**src/rtl/div_pkg.sv**
```systemverilog
// Shared constants for the multicycle signed divider: state encoding,
// default operand width and the start-to-done latency.
package div_pkg;

    localparam int DIV_WIDTH   = 32;
    localparam int DIV_LATENCY = DIV_WIDTH + 2;

    typedef logic [1:0] div_state_t;

    localparam logic [1:0] DIV_IDLE = 2'd0;
    localparam logic [1:0] DIV_CALC = 2'd1;
    localparam logic [1:0] DIV_FIX  = 2'd2;
    localparam logic [1:0] DIV_DONE = 2'd3;

endpackage

```
**src/rtl/div_unit_if.sv**
```systemverilog
// Start/done handshake and operand/result bus between the control unit
// (master) and the divider (slave).
interface div_unit_if
    import div_pkg::*;
#(
    parameter int WIDTH = DIV_WIDTH
);

    logic             start;
    logic [WIDTH-1:0] dividend;
    logic [WIDTH-1:0] divisor;
    logic             busy;
    logic             done;
    logic             div_zero;
    logic [WIDTH-1:0] hi;
    logic [WIDTH-1:0] lo;

    modport master (
        output start, dividend, divisor,
        input  busy, done, div_zero, hi, lo
    );

    modport slave (
        input  start, dividend, divisor,
        output busy, done, div_zero, hi, lo
    );

endinterface

```
**src/rtl/div_step.sv**
```systemverilog
// One restoring-division iteration: shift the next dividend bit into the
// partial remainder, trial-subtract the divisor magnitude, select the result.
module div_step #(
    parameter int WIDTH = 32
) (
    input  logic [WIDTH-1:0] rem_i,
    input  logic [WIDTH-1:0] quo_i,
    input  logic [WIDTH-1:0] dmag_i,
    output logic [WIDTH-1:0] rem_o,
    output logic [WIDTH-1:0] quo_o
);

    logic [WIDTH:0] shifted_s;
    logic [WIDTH:0] trial_s;

    // Trial subtraction on WIDTH+1 bits; its MSB is the borrow/sign.
    always_comb begin
        shifted_s = {rem_i, quo_i[WIDTH-1]};
        trial_s   = shifted_s - {1'b0, dmag_i};
        if (trial_s[WIDTH] == 1'b0) begin
            rem_o = trial_s[WIDTH-1:0];
            quo_o = {quo_i[WIDTH-2:0], 1'b1};
        end else begin
            rem_o = shifted_s[WIDTH-1:0];
            quo_o = {quo_i[WIDTH-2:0], 1'b0};
        end
    end

endmodule

```
**src/rtl/div_unit.sv**
```systemverilog
// Multicycle signed divider (restoring, one quotient bit per cycle, then sign fix).
// Optional macro DIV_ZERO_TRAP_EN: zero divisor skips straight to DONE, hi/lo untouched.
module div_unit
    import div_pkg::*;
#(
    parameter int WIDTH = DIV_WIDTH
) (
    input logic       clk,
    input logic       reset,
    div_unit_if.slave bus
);

    localparam int CNT_W = $clog2(WIDTH);

    div_state_t       state_q, state_d;
    logic [CNT_W-1:0] cnt_q, cnt_d;
    logic [WIDTH-1:0] rem_q, rem_d;
    logic [WIDTH-1:0] quo_q, quo_d;
    logic [WIDTH-1:0] dmag_q, dmag_d;
    logic             neg_quo_q, neg_quo_d;
    logic             neg_rem_q, neg_rem_d;
    logic             busy_q, busy_d;
    logic             done_q, done_d;
    logic             div_zero_q, div_zero_d;
    logic [WIDTH-1:0] hi_q, hi_d;
    logic [WIDTH-1:0] lo_q, lo_d;

    logic [WIDTH-1:0] step_rem_s;
    logic [WIDTH-1:0] step_quo_s;
    logic [WIDTH-1:0] dividend_mag_s;
    logic [WIDTH-1:0] divisor_mag_s;
    logic             trap_s;

    div_step #(.WIDTH(WIDTH)) u_step (
        .rem_i  (rem_q),
        .quo_i  (quo_q),
        .dmag_i (dmag_q),
        .rem_o  (step_rem_s),
        .quo_o  (step_quo_s)
    );

    // Operand magnitudes; -2^(WIDTH-1) maps to 2^(WIDTH-1) as unsigned.
    always_comb begin
        if (bus.dividend[WIDTH-1]) begin
            dividend_mag_s = {WIDTH{1'b0}} - bus.dividend;
        end else begin
            dividend_mag_s = bus.dividend;
        end
        if (bus.divisor[WIDTH-1]) begin
            divisor_mag_s = {WIDTH{1'b0}} - bus.divisor;
        end else begin
            divisor_mag_s = bus.divisor;
        end
    end

`ifdef DIV_ZERO_TRAP_EN
    assign trap_s = (bus.divisor == {WIDTH{1'b0}});
`else
    assign trap_s = 1'b0;
`endif

    // Next-state and datapath control.
    always_comb begin
        state_d    = state_q;
        cnt_d      = cnt_q;
        rem_d      = rem_q;
        quo_d      = quo_q;
        dmag_d     = dmag_q;
        neg_quo_d  = neg_quo_q;
        neg_rem_d  = neg_rem_q;
        div_zero_d = div_zero_q;
        hi_d       = hi_q;
        lo_d       = lo_q;
        done_d     = 1'b0;
        case (state_q)
            DIV_IDLE: begin
                if (bus.start && trap_s) begin
                    state_d    = DIV_DONE;
                    div_zero_d = 1'b1;
                    done_d     = 1'b1;
                end else if (bus.start) begin
                    state_d   = DIV_CALC;
                    cnt_d     = CNT_W'(WIDTH - 1);
                    rem_d     = {WIDTH{1'b0}};
                    quo_d     = dividend_mag_s;
                    dmag_d    = divisor_mag_s;
                    neg_quo_d = bus.dividend[WIDTH-1] ^ bus.divisor[WIDTH-1];
                    neg_rem_d = bus.dividend[WIDTH-1];
                end else begin
                    state_d = DIV_IDLE;
                end
            end
            DIV_CALC: begin
                rem_d = step_rem_s;
                quo_d = step_quo_s;
                cnt_d = cnt_q - CNT_W'(1);
                if (cnt_q == CNT_W'(0)) begin
                    state_d = DIV_FIX;
                end else begin
                    state_d = DIV_CALC;
                end
            end
            DIV_FIX: begin
                lo_d       = neg_quo_q ? ({WIDTH{1'b0}} - quo_q) : quo_q;
                hi_d       = neg_rem_q ? ({WIDTH{1'b0}} - rem_q) : rem_q;
                div_zero_d = (dmag_q == {WIDTH{1'b0}});
                done_d     = 1'b1;
                state_d    = DIV_DONE;
            end
            DIV_DONE: begin
                state_d = DIV_IDLE;
            end
            default: begin
                state_d = DIV_IDLE;
            end
        endcase
        busy_d = (state_d != DIV_IDLE);
    end

    // State and result registers with synchronous reset.
    always_ff @(posedge clk) begin
        if (reset) begin
            state_q    <= DIV_IDLE;
            cnt_q      <= {CNT_W{1'b0}};
            rem_q      <= {WIDTH{1'b0}};
            quo_q      <= {WIDTH{1'b0}};
            dmag_q     <= {WIDTH{1'b0}};
            neg_quo_q  <= 1'b0;
            neg_rem_q  <= 1'b0;
            busy_q     <= 1'b0;
            done_q     <= 1'b0;
            div_zero_q <= 1'b0;
            hi_q       <= {WIDTH{1'b0}};
            lo_q       <= {WIDTH{1'b0}};
        end else begin
            state_q    <= state_d;
            cnt_q      <= cnt_d;
            rem_q      <= rem_d;
            quo_q      <= quo_d;
            dmag_q     <= dmag_d;
            neg_quo_q  <= neg_quo_d;
            neg_rem_q  <= neg_rem_d;
            busy_q     <= busy_d;
            done_q     <= done_d;
            div_zero_q <= div_zero_d;
            hi_q       <= hi_d;
            lo_q       <= lo_d;
        end
    end

    assign bus.busy     = busy_q;
    assign bus.done     = done_q;
    assign bus.div_zero = div_zero_q;
    assign bus.hi       = hi_q;
    assign bus.lo       = lo_q;

endmodule

```
**src/flat_wrapper.sv**
```systemverilog
// flat-port wrapper written by rule: the top's interface ports become plain ports
module div_unit_flat import div_pkg::*;
#(
    parameter int WIDTH = DIV_WIDTH
)
  (clk, reset, bus_start, bus_dividend, bus_divisor, bus_busy, bus_done, bus_div_zero, bus_hi, bus_lo);
  div_unit_if #(.WIDTH(WIDTH)) bus_i ();
  input logic clk;
  input logic reset;
  input wire logic [$bits(bus_i.start)-1:0] bus_start;
  input wire logic [$bits(bus_i.dividend)-1:0] bus_dividend;
  input wire logic [$bits(bus_i.divisor)-1:0] bus_divisor;
  output wire logic [$bits(bus_i.busy)-1:0] bus_busy;
  output wire logic [$bits(bus_i.done)-1:0] bus_done;
  output wire logic [$bits(bus_i.div_zero)-1:0] bus_div_zero;
  output wire logic [$bits(bus_i.hi)-1:0] bus_hi;
  output wire logic [$bits(bus_i.lo)-1:0] bus_lo;
  assign bus_i.start = bus_start;
  assign bus_i.dividend = bus_dividend;
  assign bus_i.divisor = bus_divisor;
  assign bus_busy = bus_i.busy;
  assign bus_done = bus_i.done;
  assign bus_div_zero = bus_i.div_zero;
  assign bus_hi = bus_i.hi;
  assign bus_lo = bus_i.lo;
  div_unit #(.WIDTH(WIDTH)) u_core (.clk(clk), .reset(reset), .bus(bus_i));
endmodule
```
**config.mk**
```make
export PLATFORM = asap7
export DESIGN_NAME = div_unit_flat
export DESIGN_NICKNAME = d
export VERILOG_FILES = /design/src/rtl/div_pkg.sv /design/src/rtl/div_unit_if.sv /design/src/rtl/div_step.sv /design/src/rtl/div_unit.sv /design/src/flat_wrapper.sv
export SDC_FILE = /design/constraint.sdc
export NUM_CORES = 1
export LEC_CHECK = 0
export ABC_AREA = 1
export ABC_CLOCK_PERIOD_IN_PS = 735
export BUFFER_PORTS_ARGS = -buffer_cell BUFx3_ASAP7_75t_R
export CAP_MARGIN = 20
export CORE_MARGIN = 1.5
export CORE_UTILIZATION = 50
export CORNER = BC
export CTS_CLUSTER_DIAMETER = 10
export DETAILED_ROUTE_END_ITERATION = 12
export GPL_TIMING_DRIVEN = 0
export MAX_ROUTING_LAYER = M5
export PLACE_DENSITY = 0.8
export SETUP_SLACK_MARGIN = 15.0
export SYNTH_ARGS = -nofsm -noshare
export SYNTH_HDL_FRONTEND = slang
export SYNTH_SLANG_ARGS = --single-unit
```
**constraint.sdc**
```tcl
# times in ps, capacitances in fF
create_clock -name clk -period 735 [get_ports clk]
set_clock_uncertainty 5 [all_clocks]
set_input_delay 220.5 -clock clk [delete_from_list [all_inputs] [get_ports clk]]
set_output_delay 220.5 -clock clk [all_outputs]
set_load 1 [all_outputs]
```
==> tab_implementation.tex, run 1 <==
\begin{tabular}{lr}
\hline
Metric & Value \\
\hline
\multicolumn{2}{l}{\textbf{Synthesis}} \\
\quad Adder-cell area share of the yosys netlist & 0.158\% \\
\quad Distinct cells, synth & 43 \\
\quad Dominant combinational cell family by area after synthesis & compound AO/OA/AOI/OAI gates \\
\quad Area share of and/or/nand/nor cells after synthesis & 25.4\% \\
\quad Xor and xnor area share after synthesis & 11.9\% \\
\quad Number of cells produced by synthesis & 1825 \\
\quad Synthesized area & 212 µm² \\
\quad Async set or reset register ratio after synthesis & 0\% \\
\quad Count leader, synth & INVx1\_ASAP7\_75t\_R \\
\quad Post-Synthesis Mean Instance Area & 0.116 µm² \\
\quad Sequential share of the synthesized area & 23.7\% \\
\quad Synthesized-area fraction occupied by ao, oa, aoi and oai cells & 29.3\% \\
\quad Top area cells in the synthesized netlist & DFFHQNx1\_ASAP7\_75t\_R 24\%, AOI21x1\_ASAP7\_75t\_R 11\%, XOR2x2\_ASAP7\_75t\_R 8.9\% \\
\quad Post-synth top area cell & DFFHQNx1\_ASAP7\_75t\_R \\
\quad Post-synthesis sequential element count & 172 \\
\quad Primary FF master, synth & DFFHQNx1\_ASAP7\_75t\_R \\
\quad Net count of the mapped netlist & 1893 \\
\quad Total of warnings raised by yosys & 1 \\
\quad Fraction of synthesized cell area taken by the top area cell type & 23.7\% \\
\quad Top cells by instance count after synthesis & 254 x INVx1\_ASAP7\_75t\_R, 216 x NAND2x1\_ASAP7\_75t\_R, 202 x AOI21x1\_ASAP7\_75t\_R \\
\multicolumn{2}{l}{\textbf{Pwr}} \\
\quad Switching share of power & 50.7\% \\
\quad Leak & 0.163 µW \\
\quad Combinational power share & 74.4\% \\
\quad Psw & 1670 µW \\
\quad Share of power burned in registers & 15.7\% \\
\quad VDD IR max & 6.72 mV \\
\quad Internal Dissipation & 1630 µW \\
\quad Share of total power in the clock network & 9.9\% \\
\quad Power Density & 14100 nW/µm² \\
\multicolumn{2}{l}{\textbf{Critical path}} \\
\quad Most frequent cell on the critical path & NAND2x1\_ASAP7\_75t\_R \\
\quad Ordered list of cells on the worst path & BUFx3, NOR2x1, NAND3x1, NOR2x1, NAND2x1, NOR2x1, NAND2x1, NOR3x1, NAND2x1, OAI21x1, NAND2x1, OAI21x1, AOI21x1 \\
\quad Worst setup SP type & input port \\
\quad Delay of the slowest critical-path stage & 24 ps \\
\quad Largest fanout of any net on the critical path & 4 \\
\quad Slowest-stage cell, CP & NOR3x1\_ASAP7\_75t\_R \\
\quad Worst Path Arrival & 446 ps \\
\quad Top Family by Delay on Critical Path & simple AND/OR/NAND/NOR gates \\
\quad Required time of the critical path & 784 ps \\
\quad Worst Path Class, Setup & in2reg \\
\quad Combined buffer and inverter count along the critical path & 1 \\
\quad Crit path capture type & flip-flop \\
\multicolumn{2}{l}{\textbf{Place}} \\
\quad Final HPWL from detailed placement & 4.19 mm \\
\quad Placed insts & 2105 \\
\quad Worst setup slack after placement & 272 ps \\
\quad Total cell area at the placement stage & 228 µm² \\
\quad Final weighted congestion in routability-driven placement & 0.682 \\
\quad Number of input and output port buffers inserted & 130 \\
\multicolumn{2}{l}{\textbf{Floorplan}} \\
\quad Die boundary height & 23.6 µm \\
\quad Die boundary width & 23.6 µm \\
\quad Core area & 416 µm² \\
\quad Cell row count & 75 \\
\quad Ports placed on the boundary & 134 \\
\quad Total Die Area & 556 µm² \\
\quad Initial Utilization & 51.0\% \\
\multicolumn{2}{l}{\textbf{Clocking}} \\
\quad Root Buffer & BUFx4\_ASAP7\_75t\_R \\
\quad Insertion delay of the later-clocked pin in the worst-skew pair & 67 ps \\
\quad Clock Sinks & 172 \\
\quad Number of buffers inserted by hold repair at cts & 0 \\
\quad \# Post-CTS Setup Buffers & 0 \\
\quad CTS tree & done \\
\quad Clk pin slew, worst setup/hold paths & 13 ps \\
\quad Worst-case clock buffer depth & 2 \\
\quad Quantity of gates resized following cts & 0 \\
\quad Total number of H-tree levels & 4 \\
\quad Number of clock buffers inserted by TritonCTS & 17 \\
\multicolumn{2}{l}{\textbf{Route}} \\
\quad Average wire length per cell after detail routing & 2.35 µm \\
\quad \# DRC & 0 \\
\quad Detailed router's first-iteration violation count & 276 \\
\quad Routed via count & 15800 \\
\quad Number of nets with antenna violations after detailed routing & 0 \\
\quad Detailed-route vias per instance & 7.38 \\
\quad Routed wire length & 5.01 mm \\
\quad Number of detailed-route iterations in the first pass & 4 \\
\multicolumn{2}{l}{\textbf{Final layout}} \\
\quad Inserted Diodes & 0 \\
\quad Summed area of non-filler cells in the final layout & 233 µm² \\
\quad Fill count & 2146 \\
\quad Post-synthesis to final-layout area growth & 10.2\% \\
\quad Area of the multi-input gates & 142 µm² \\
\quad Final net count & 2042 \\
\quad Post-route core utilization & 56.2\% \\
\quad Register area & 50.2 µm² \\
\quad Layout cell share with drive strength beyond 1 & 32.0\% \\
\quad Non-filler cells in the finished layout & 2137 \\
\multicolumn{2}{l}{\textbf{Timing}} \\
\quad Final period util & 54.0\% \\
\quad Number of hold violations in the final report & 0 \\
\quad Fin Setup TNS & 0 ps \\
\quad Number of setup violations in the final report & 0 \\
\quad Headroom to the max-slew limit & 78.0\% \\
\quad Final critical-path required period & 397 ps \\
\quad Unrepaired setup endpoints after global routing & false \\
\quad Final max-slew violation count & 0 \\
\quad Setup ws final & 338 ps \\
\quad Pin slew with the least headroom to its limit & 70.5 ps \\
\quad Fmax & 2520 MHz \\
\multicolumn{2}{l}{\textbf{Global route}} \\
\quad Number of global-route vias before repair & 14500 \\
\quad Pin count of the biggest net entering global routing & 17 \\
\quad Overall Global Routing Usage & 14.1\% \\
\quad Wire length of the first global-routing pass & 7.68 mm \\
\quad Remaining global-route overflow & 0 \\
\multicolumn{2}{l}{\textbf{Flow run}} \\
\quad Number of max-capacitance violations reported & 0 \\
\multicolumn{2}{l}{\textbf{Min path}} \\
\quad Kind of path behind the tightest hold check & reg2reg \\
\multicolumn{2}{l}{\textbf{Outcome}} \\
\quad Outcome & finished, final reports clean \\
\hline
\end{tabular}
## flip-flops by register name, summed over array words and instances, names as in the netlist
| signal | flops |
|---|---|
| u_core.bus.hi | 32 |
| u_core.bus.lo | 32 |
| u_core.dmag_q | 32 |
| u_core.quo_q | 32 |
| u_core.rem_q | 32 |
| u_core.cnt_q | 5 |
| u_core.state_q | 2 |
| u_core.bus.busy | 1 |
| u_core.bus.div_zero | 1 |
| u_core.bus.done | 1 |
| u_core.neg_quo_q | 1 |
| u_core.neg_rem_q | 1 |
## metrics by stage
step | hold slack, ps | power, µW
floorplan | 37.9 | 2710
global placement | 40.1 | 2950
global route | 41.8 | 3400
finish | 40.7 | 3300
detailed placement | 40.3 | 2970
CTS | 40.7 | 3290
## logic make-up after synthesis
| family | count (synthesis) |
|---|---|
| XOR/XNOR | 157 |
| flip-flops | 172 |
| AND/OR/NAND/NOR | 557 |
| AO/OA/AOI/OAI | 578 |
| adder cells (fa/ha/maj) | 2 |
| buffers and inverters | 359 |
## cell usage in the layout (no fill, tap or decap), types with 25 or more instances in the layout
cell and instances:
XOR2x2_ASAP7_75t_R 118, AO21x1_ASAP7_75t_R 148, NAND2x1_ASAP7_75t_R 216, NAND3x1_ASAP7_75t_R 25, BUFx2_ASAP7_75t_R 74, BUFx3_ASAP7_75t_R 140
DFFHQNx1_ASAP7_75t_R 172, NOR2x1_ASAP7_75t_R 147, AND3x1_ASAP7_75t_R 38, OA21x2_ASAP7_75t_R 116, AND2x2_ASAP7_75t_R 43, OAI21x1_ASAP7_75t_R 88
XNOR2x2_ASAP7_75t_R 35, AOI21x1_ASAP7_75t_R 202, INVx1_ASAP7_75t_R 254
## final cells by class
cell class | count | share of cell area, %
plain buffers | 98 | 3.64
multi-input cells | 1294 | 60.6
flip-flops and latches | 172 | 21.5
well taps | 150 | 1.87
clock inverters | 12 | 0.787
inverters | 261 | 4.94
repair buffers | 130 | 4.87
clock buffers | 20 | 1.76
## metal layers
| metal | up-vias | track usage (%) | part of all wire [%] | wire, µm |
|---|---|---|---|---|
| M7 | - | - | 0 | 0 |
| M6 | 0 | - | 0 | 0 |
| M5 | 0 | 2.44 | 3.0 | 150 |
| M4 | 137 | 2.34 | 10 | 518 |
| M3 | 988 | 22.2 | 49 | 2430 |
| M2 | 8479 | 25.3 | 38 | 1910 |
| M1 | 6175 | - | - | - |
## power groups by stage
stage / sequential (µW) / combinational (µW) / clock [µW]
after floorplan: 517 / 2200 / 0
after global routing: 522 / 2540 / 337
after CTS: 518 / 2450 / 326
final: 519 / 2460 / 326
after detailed placement: 530 / 2440 / 0
after global placement: 529 / 2420 / 0
## worst register-to-register path: cells and delay by family (launching register included)
kind	cells	stage delay, ps
AOI/OAI and AO/OA	6	79
and+or+nand+nor	4	72
buffers and inverters	4	92
DFF	1	35
adders and majority gates	1	29
## worst paths after layout
kind,start,to,slack [ps],cells past startpoint
worst min-delay path,u_core.bus.lo[25],u_core.bus.lo[25],41,2
worst min register to register,u_core.bus.lo[25],u_core.bus.lo[25],41,2
worst max register to register,u_core.rem_q[0],u_core.rem_q[14],410,15
worst max-delay path,bus_divisor[0],u_core.dmag_q[30],338,13
No activity file was read; power rests on OpenSTA's default activity.
==> run 2: changes to the inputs <==
--- a/config.mk
+++ b/config.mk
@@ -6,7 +6,7 @@
 export NUM_CORES = 1
 export LEC_CHECK = 0
 export ABC_AREA = 1
-export ABC_CLOCK_PERIOD_IN_PS = 735
+export ABC_CLOCK_PERIOD_IN_PS = 347
 export BUFFER_PORTS_ARGS = -buffer_cell BUFx3_ASAP7_75t_R
 export CAP_MARGIN = 20
 export CORE_MARGIN = 1.5
@@ -16,7 +16,7 @@
 export DETAILED_ROUTE_END_ITERATION = 12
 export GPL_TIMING_DRIVEN = 0
 export MAX_ROUTING_LAYER = M5
-export PLACE_DENSITY = 0.8
+export PLACE_DENSITY = 0.83
 export SETUP_SLACK_MARGIN = 15.0
 export SYNTH_ARGS = -nofsm -noshare
 export SYNTH_HDL_FRONTEND = slang
==> constraint.sdc (replaced) <==
# times in ps, capacitances in fF
create_clock -name clk -period 347 [get_ports clk]
set_clock_uncertainty 5 [all_clocks]
set_input_delay 104.1 -clock clk [delete_from_list [all_inputs] [get_ports clk]]
set_output_delay 104.1 -clock clk [all_outputs]
set_load 1 [all_outputs]
==> run 2 against run 1 <==
Compared with the run above: hold slack gained 0.099 ps; flip-flop and latch count is the same; utilization rose by 0.26 points.
==> tab_implementation.tex, run 2 (synthesis results as in run 1) <==
\begin{tabular}{lr}
\hline
Metric & Value \\
\hline
\multicolumn{2}{l}{\textbf{Timing}} \\
\quad Pin slew with the least headroom to its limit & 74.8 ps \\
\quad Unrepaired setup endpoints after global routing & false \\
\quad Fmax & 3140 MHz \\
\quad Number of hold violations in the final report & 0 \\
\quad Headroom to the max-slew limit & 76.6\% \\
\quad Final critical-path required period & 318 ps \\
\quad Final max-slew violation count & 0 \\
\quad Final period util & 91.7\% \\
\quad Fin Hold WS & 40.8 ps \\
\quad Fin Setup TNS & 0 ps \\
\quad Number of setup violations in the final report & 0 \\
\multicolumn{2}{l}{\textbf{Critical path}} \\
\quad Number of cells traversed by the worst register-to-register path & 15 \\
\quad R2R Setup Slk & 29 ps \\
\quad Top Family by Delay on Critical Path & simple AND/OR/NAND/NOR gates \\
\quad Critical path depth & 15 \\
\quad Largest fanout of any net on the critical path & 10 \\
\quad Worst reg2reg startpoint & u\_core.dmag\_q[0] \\
\quad Slowest-stage cell, CP & DFFHQNx1\_ASAP7\_75t\_R \\
\quad Critical path capture point & u\_core.rem\_q[13] \\
\quad Crit path capture type & flip-flop \\
\quad Worst setup SP type & flip-flop \\
\quad Worst Path Arrival & 372 ps \\
\quad Ordered list of cells on the worst path & INVx1, NAND2x1, FAx1, INVx1, OAI21x1, AOI21x1, NAND2x1, AOI21x1, OAI21x1, NAND3x1, NAND2x2, BUFx12f, NOR2x2, OAI21x1, AOI21x1 \\
\quad Delay of the slowest critical-path stage & 47 ps \\
\quad Worst Path Class, Setup & reg2reg \\
\quad Setup crit start & u\_core.dmag\_q[0] \\
\quad Destination of the worst register-to-register timing path & u\_core.rem\_q[13] \\
\quad Required time of the critical path & 401 ps \\
\quad Combined buffer and inverter count along the critical path & 3 \\
\multicolumn{2}{l}{\textbf{Floorplan}} \\
\quad Die boundary width & 23.6 µm \\
\quad Ports placed on the boundary & 134 \\
\quad Cell row count & 75 \\
\quad Core area & 416 µm² \\
\quad Die boundary height & 23.6 µm \\
\quad Initial Utilization & 51.0\% \\
\quad Total Die Area & 556 µm² \\
\multicolumn{2}{l}{\textbf{Min path}} \\
\quad Kind of path behind the tightest hold check & reg2reg \\
\multicolumn{2}{l}{\textbf{Global route}} \\
\quad Number of global-route vias before repair & 14300 \\
\quad Overall Global Routing Usage & 13.9\% \\
\quad Pin count of the biggest net entering global routing & 17 \\
\quad M2 track demand over resource & 25.2\% \\
\quad Global-route track usage on M4 & 2.14\% \\
\quad Remaining global-route overflow & 0 \\
\quad M3 track demand over resource & 22.3\% \\
\quad Busiest grt layer & M2 \\
\quad Wire length of the first global-routing pass & 7.63 mm \\
\multicolumn{2}{l}{\textbf{Clocking}} \\
\quad Insertion delay of the later-clocked pin in the worst-skew pair & 76 ps \\
\quad Clock Sinks & 172 \\
\quad Root Buffer & BUFx4\_ASAP7\_75t\_R \\
\quad Number of clock buffers inserted by TritonCTS & 17 \\
\quad Worst-case clock buffer depth & 2 \\
\quad Clk pin slew, worst setup/hold paths & 14 ps \\
\quad CTS tree & done \\
\quad \# Post-CTS Setup Buffers & 0 \\
\quad Total number of H-tree levels & 4 \\
\multicolumn{2}{l}{\textbf{Pwr}} \\
\quad VDD IR max & 16.6 mV \\
\quad Total Power & 7150 µW \\
\quad Leak & 0.165 µW \\
\quad Power Density & 30500 nW/µm² \\
\multicolumn{2}{l}{\textbf{Route}} \\
\quad Detailed-route vias per instance & 7.40 \\
\quad Number of detailed-route iterations in the first pass & 4 \\
\quad \# DRC & 0 \\
\quad Number of nets with antenna violations after detailed routing & 0 \\
\quad Routed via count & 15800 \\
\quad Average wire length per cell after detail routing & 2.33 µm \\
\quad Routed wire length & 4.98 mm \\
\quad Detailed router's first-iteration violation count & 267 \\
\multicolumn{2}{l}{\textbf{Final layout}} \\
\quad Layout cell share with drive strength beyond 1 & 32.0\% \\
\quad Post-synthesis to final-layout area growth & 10.7\% \\
\quad Final net count & 2042 \\
\quad Inserted Diodes & 0 \\
\quad Most common library cell in the layout ignoring fill and taps & INVx1\_ASAP7\_75t\_R \\
\quad Post-route core utilization & 56.4\% \\
\quad Most frequent cells in the layout & 253 x INVx1\_ASAP7\_75t\_R, 216 x NAND2x1\_ASAP7\_75t\_R, 202 x AOI21x1\_ASAP7\_75t\_R, 172 x DFFHQNx1\_ASAP7\_75t\_R, 148 x AO21x1\_ASAP7\_75t\_R \\
\multicolumn{2}{l}{\textbf{Flow run}} \\
\quad Number of max-capacitance violations reported & 0 \\
\multicolumn{2}{l}{\textbf{Place}} \\
\quad Final weighted congestion in routability-driven placement & 0.695 \\
\quad Number of input and output port buffers inserted & 130 \\
\quad Final HPWL from detailed placement & 4.16 mm \\
\multicolumn{2}{l}{\textbf{Outcome}} \\
\quad Outcome & finished, final reports clean \\
\hline
\end{tabular}
-- run 2: report_power, final --
part           switching, µW  internal, µW
Clock                    327           513
Combinational           3080          2130
Sequential               140           956
-- run 2: worst min-delay path by stage --
stage	end	slack, ps	cells past startpoint	from
after floorplan	u_core.bus.lo[28]	38	2	u_core.quo_q[28]
after global placement	u_core.cnt_q[2]	40	2	u_core.cnt_q[2]
after detailed placement	u_core.bus.lo[26]	40	2	u_core.bus.lo[26]
after CTS	u_core.bus.lo[28]	39	2	u_core.quo_q[28]
after global routing	u_core.quo_q[5]	41	3	bus_dividend[5]
final	u_core.bus.hi[31]	41	2	u_core.bus.hi[31]
-- run 2: area by class of cell --
class	instances	area, µm²
plain buffers	98	8.50
clock buffers	24	5.90
clock inverters	8	1.09
fillers	2105	181
inverters	261	11.5
multi-input cells	1294	142
flip-flops and latches	172	50.2
well taps	150	4.37
repair buffers	130	11.4
-- run 2: per-stage QoR --
stage	instances	instance area, µm²	setup slack, ps
6_report	2137	235	28.8
5_1_grt	2137	235	18.7
4_1_cts	2137	235	28.6
3_5_place_dp	2105	228	1.17
3_3_place_gp	2105	228	5.18
2_1_floorplan	1825	212	38.8
-- run 2: timing repair --
item / CTS / global route
resized for setup: 0 / 1
endpoints found under the setup margin: 0 / 14
endpoints found under the hold margin: 0 / 0
hold buffers: 0 / 0
-- run 2: metal layers --
metal,share of wire [%],routed length (µm),vias to the layer above
M7,0,0,-
M6,0,0,0
M5,2.7,133,0
M4,10,506,126
M3,49,2450,974
M2,38,1890,8527
M1,-,-,6177
-- run 2: tightest hold or removal path, cell delays in order, from the launching register on --
cell and delay, ps:
DFFHQNx1_ASAP7_75t_R 37, AO21x1_ASAP7_75t_R 15, AOI21x1_ASAP7_75t_R 5
==> run 3: changes to the inputs <==
--- a/config.mk
+++ b/config.mk
@@ -9,10 +9,10 @@
 export ABC_CLOCK_PERIOD_IN_PS = 347
 export BUFFER_PORTS_ARGS = -buffer_cell BUFx3_ASAP7_75t_R
 export CAP_MARGIN = 20
+export CORE_ASPECT_RATIO = 0.8
 export CORE_MARGIN = 1.5
 export CORE_UTILIZATION = 50
 export CORNER = BC
-export CTS_CLUSTER_DIAMETER = 10
 export DETAILED_ROUTE_END_ITERATION = 12
 export GPL_TIMING_DRIVEN = 0
 export MAX_ROUTING_LAYER = M5
@@ -20,4 +20,6 @@
 export SETUP_SLACK_MARGIN = 15.0
 export SYNTH_ARGS = -nofsm -noshare
 export SYNTH_HDL_FRONTEND = slang
+export SYNTH_HIERARCHICAL = 1
+export SYNTH_MINIMUM_KEEP_SIZE = 0
 export SYNTH_SLANG_ARGS = --single-unit
==> run 3 against run 2 <==
Compared with the run above: total power fell by 59%; setup slack got worse by 8.2 ps; area after synthesis is 8.8% higher; utilization increased by 0.077 points; flip-flop and latch count did not move; via count is 15% higher; cell count rose by 10%; first-iteration DRC count increased by 37%; largest cell class unchanged; sequential share of layout area fell by 1.8 points; critical endpoint is now u_core/rem_q[20]; hold slack lost 7.3 ps.
==> tab_implementation.tex, run 3 <==
\begin{tabular}{lr}
\hline
Metric & Value \\
\hline
\multicolumn{2}{l}{\textbf{Outcome}} \\
\quad Outcome & finished, final reports clean \\
\multicolumn{2}{l}{\textbf{Pwr}} \\
\quad Leak & 0.181 µW \\
\quad Power Density & 11500 nW/µm² \\
\quad Combinational power share & 40.1\% \\
\quad Share of total power in the clock network & 29.4\% \\
\quad Switching share of power & 37.3\% \\
\quad Internal Dissipation & 1840 µW \\
\quad VDD IR max & 6.08 mV \\
\quad Share of power burned in registers & 30.5\% \\
\quad Psw & 1100 µW \\
\multicolumn{2}{l}{\textbf{Synthesis}} \\
\quad Xor and xnor area share after synthesis & 10.6\% \\
\quad Dominant combinational cell family by area after synthesis & compound AO/OA/AOI/OAI gates \\
\quad Top area cells in the synthesized netlist & DFFHQNx1\_ASAP7\_75t\_R 22\%, AOI21x1\_ASAP7\_75t\_R 12\%, NOR2x1\_ASAP7\_75t\_R 8.4\% \\
\quad Area share of and/or/nand/nor cells after synthesis & 25.9\% \\
\quad Post-Synthesis Mean Instance Area & 0.113 µm² \\
\quad Primary FF master, synth & DFFHQNx1\_ASAP7\_75t\_R \\
\quad Number of cells produced by synthesis & 2034 \\
\quad Adder-cell area share of the yosys netlist & 0.0886\% \\
\quad Top cells by instance count after synthesis & 292 x INVx1\_ASAP7\_75t\_R, 228 x AOI21x1\_ASAP7\_75t\_R, 220 x NOR2x1\_ASAP7\_75t\_R \\
\quad Synthesized-area fraction occupied by ao, oa, aoi and oai cells & 31.5\% \\
\quad Sequential share of the synthesized area & 21.8\% \\
\quad Synthesized area & 230 µm² \\
\quad Post-synth top area cell & DFFHQNx1\_ASAP7\_75t\_R \\
\quad Total of warnings raised by yosys & 34 \\
\quad Count leader, synth & INVx1\_ASAP7\_75t\_R \\
\quad Distinct cells, synth & 42 \\
\quad Async set or reset register ratio after synthesis & 0\% \\
\quad Fraction of synthesized cell area taken by the top area cell type & 21.8\% \\
\quad Net count of the mapped netlist & 2102 \\
\quad Post-synthesis sequential element count & 172 \\
\multicolumn{2}{l}{\textbf{Critical path}} \\
\quad Ordered list of cells on the worst path & INVx2, XOR2x2, NOR2x1, NAND2x1, NOR2x1, AND2x2, OAI21x1, AOI21x1, BUFx6f, BUFx3, OAI21x1, OAI21x1, AO32x1 \\
\quad Delay of the slowest critical-path stage & 51 ps \\
\quad Worst setup SP type & flip-flop \\
\quad Slowest-stage cell, CP & DFFHQNx1\_ASAP7\_75t\_R \\
\quad Largest fanout of any net on the critical path & 10 \\
\quad Crit path capture type & flip-flop \\
\quad Worst Path Arrival & 377 ps \\
\quad Required time of the critical path & 398 ps \\
\quad Top Family by Delay on Critical Path & compound AO/OA/AOI/OAI gates \\
\quad Worst Path Class, Setup & reg2reg \\
\quad Most frequent cell on the critical path & OAI21x1\_ASAP7\_75t\_R \\
\quad Combined buffer and inverter count along the critical path & 3 \\
\multicolumn{2}{l}{\textbf{Place}} \\
\quad Final HPWL from detailed placement & 4.72 mm \\
\quad Number of input and output port buffers inserted & 131 \\
\quad Final weighted congestion in routability-driven placement & 0.713 \\
\multicolumn{2}{l}{\textbf{Clocking}} \\
\quad Worst-case clock buffer depth & 2 \\
\quad Insertion delay of the later-clocked pin in the worst-skew pair & 66 ps \\
\quad Root Buffer & BUFx8\_ASAP7\_75t\_R \\
\quad Number of buffers inserted by hold repair at cts & 0 \\
\quad CTS tree & done \\
\quad Clk pin slew, worst setup/hold paths & 11 ps \\
\quad Total number of H-tree levels & 4 \\
\quad Number of clock buffers inserted by TritonCTS & 17 \\
\quad Clock Sinks & 172 \\
\multicolumn{2}{l}{\textbf{Floorplan}} \\
\quad Cell row count & 70 \\
\quad Initial Utilization & 50.8\% \\
\quad Die boundary height & 22.2 µm \\
\quad Core area & 453 µm² \\
\quad Die boundary width & 27.0 µm \\
\quad Ports placed on the boundary & 134 \\
\quad Total Die Area & 599 µm² \\
\multicolumn{2}{l}{\textbf{Route}} \\
\quad Detailed router's first-iteration violation count & 366 \\
\quad Wire length on M4 & 822 µm \\
\quad Detailed-route vias per instance & 7.72 \\
\quad M2 layer wirelength in the final routing & 2.08 mm \\
\quad Routed wire length & 5.63 mm \\
\quad Routed length on M3 & 2.58 mm \\
\quad \# DRC & 0 \\
\quad Number of nets with antenna violations after detailed routing & 0 \\
\quad Average wire length per cell after detail routing & 2.39 µm \\
\quad Number of detailed-route iterations in the first pass & 4 \\
\quad Routed via count & 18200 \\
\multicolumn{2}{l}{\textbf{Flow run}} \\
\quad Number of max-capacitance violations reported & 0 \\
\multicolumn{2}{l}{\textbf{Timing}} \\
\quad Fmax & 3060 MHz \\
\quad Fin Setup TNS & 0 ps \\
\quad Number of setup violations in the final report & 0 \\
\quad Number of hold violations in the final report & 0 \\
\quad Pin slew with the least headroom to its limit & 89.1 ps \\
\quad Headroom to the max-slew limit & 72.2\% \\
\quad Final max-slew violation count & 0 \\
\quad Unrepaired setup endpoints after global routing & false \\
\quad Final period util & 94.1\% \\
\quad Fin Hold WS & 33.5 ps \\
\quad Final critical-path required period & 326 ps \\
\multicolumn{2}{l}{\textbf{Final layout}} \\
\quad Area of the multi-input gates & 157 µm² \\
\quad Layout cell share with drive strength beyond 1 & 31.0\% \\
\quad Final net count & 2271 \\
\quad Most common library cell in the layout ignoring fill and taps & INVx1\_ASAP7\_75t\_R \\
\quad Register area & 50.2 µm² \\
\quad Post-synthesis to final-layout area growth & 11.2\% \\
\quad Most frequent cells in the layout & 284 x INVx1\_ASAP7\_75t\_R, 228 x AOI21x1\_ASAP7\_75t\_R, 219 x NOR2x1\_ASAP7\_75t\_R, 196 x NAND2x1\_ASAP7\_75t\_R, 172 x DFFHQNx1\_ASAP7\_75t\_R \\
\quad Inserted Diodes & 0 \\
\quad Fill count & 2197 \\
\multicolumn{2}{l}{\textbf{Global route}} \\
\quad Pin count of the biggest net entering global routing & 17 \\
\quad Remaining global-route overflow & 0 \\
\quad Wire length of the first global-routing pass & 8.54 mm \\
\quad Overall Global Routing Usage & 14.5\% \\
\quad Number of global-route vias before repair & 16100 \\
\multicolumn{2}{l}{\textbf{Min path}} \\
\quad Kind of path behind the tightest hold check & reg2reg \\
\hline
\end{tabular}
[run 3: final cells by class]
type	instances	share of cell area, %
multi-input cells	1439	61.3
flip-flops and latches	172	19.6
inverters	299	5.21
repair buffers	150	5.17
plain buffers	124	3.97
clock buffers	20	2.24
well taps	140	1.59
clock inverters	12	0.900
[run 3: worst paths after layout]
kind	from	end	slack [ps]	cells past startpoint
max	u_core/rem_q[25]	u_core/rem_q[20]	21	13
min	u_core/rem_q[31]	u_core/bus.hi[31]	34	2
max reg2reg	u_core/rem_q[25]	u_core/rem_q[20]	21	13
min reg2reg	u_core/rem_q[31]	u_core/bus.hi[31]	34	2
[run 3: timing repair]
| action | 4_1_cts | 5_1_grt |
|---|---|---|
| pin swaps | 5 | 5 |
| setup endpoints to repair | 30 | 26 |
| setup buffers | 9 | 10 |
| gates resized for setup | 7 | 6 |
[run 3: stage by stage]
step | cells | util [%] | total power [µW] | setup WS [ps] | cell area [µm²]
2_1_floorplan | 2034 | - | 1900 | 15.2 | 230
3_3_place_gp | 2305 | 54.3 | 2060 | -14.0 | 246
3_5_place_dp | 2305 | 54.3 | 2070 | -22.8 | 246
6_report | 2356 | 56.5 | 2940 | 20.6 | 256
5_1_grt | 2356 | 56.5 | 3010 | 14.6 | 256
4_1_cts | 2346 | 56.3 | 2920 | 14.9 | 255
[run 3: worst register-to-register path: stages (launching register included)]
cell,delay (ps)
DFFHQNx1_ASAP7_75t_R,51
INVx2_ASAP7_75t_R,25
XOR2x2_ASAP7_75t_R,37
NOR2x1_ASAP7_75t_R,17
NAND2x1_ASAP7_75t_R,24
NOR2x1_ASAP7_75t_R,17
AND2x2_ASAP7_75t_R,22
OAI21x1_ASAP7_75t_R,11
AOI21x1_ASAP7_75t_R,22
BUFx6f_ASAP7_75t_R,19
BUFx3_ASAP7_75t_R,23
OAI21x1_ASAP7_75t_R,17
OAI21x1_ASAP7_75t_R,9
AO32x1_ASAP7_75t_R,22
[run 3: power groups by stage]
stage	sequential [µW]	combinational, µW	clock (µW)
4_1_cts	896	1160	864
3_3_place_gp	916	1140	0
5_1_grt	899	1220	891
2_1_floorplan	907	989	0
3_5_place_dp	918	1160	0
6_report	897	1180	864
[run 3: cell families after synthesis]
| group | after synthesis |
|---|---|
| flops | 172 |
| simple gates | 626 |
| fa+ha+maj | 1 |
| buf+inv | 423 |
| xor+xnor | 152 |
| compound gates | 660 |
[run 3: metal layers]
layer	part of all wire, %	GRT usage (%)	vias to the layer above
M3	46	21.3	1343
M6	0	-	0
M1	-	-	6919
M2	37	27.7	9788
M4	15	3.30	146
M5	2.6	1.93	0
M7	0	-	-
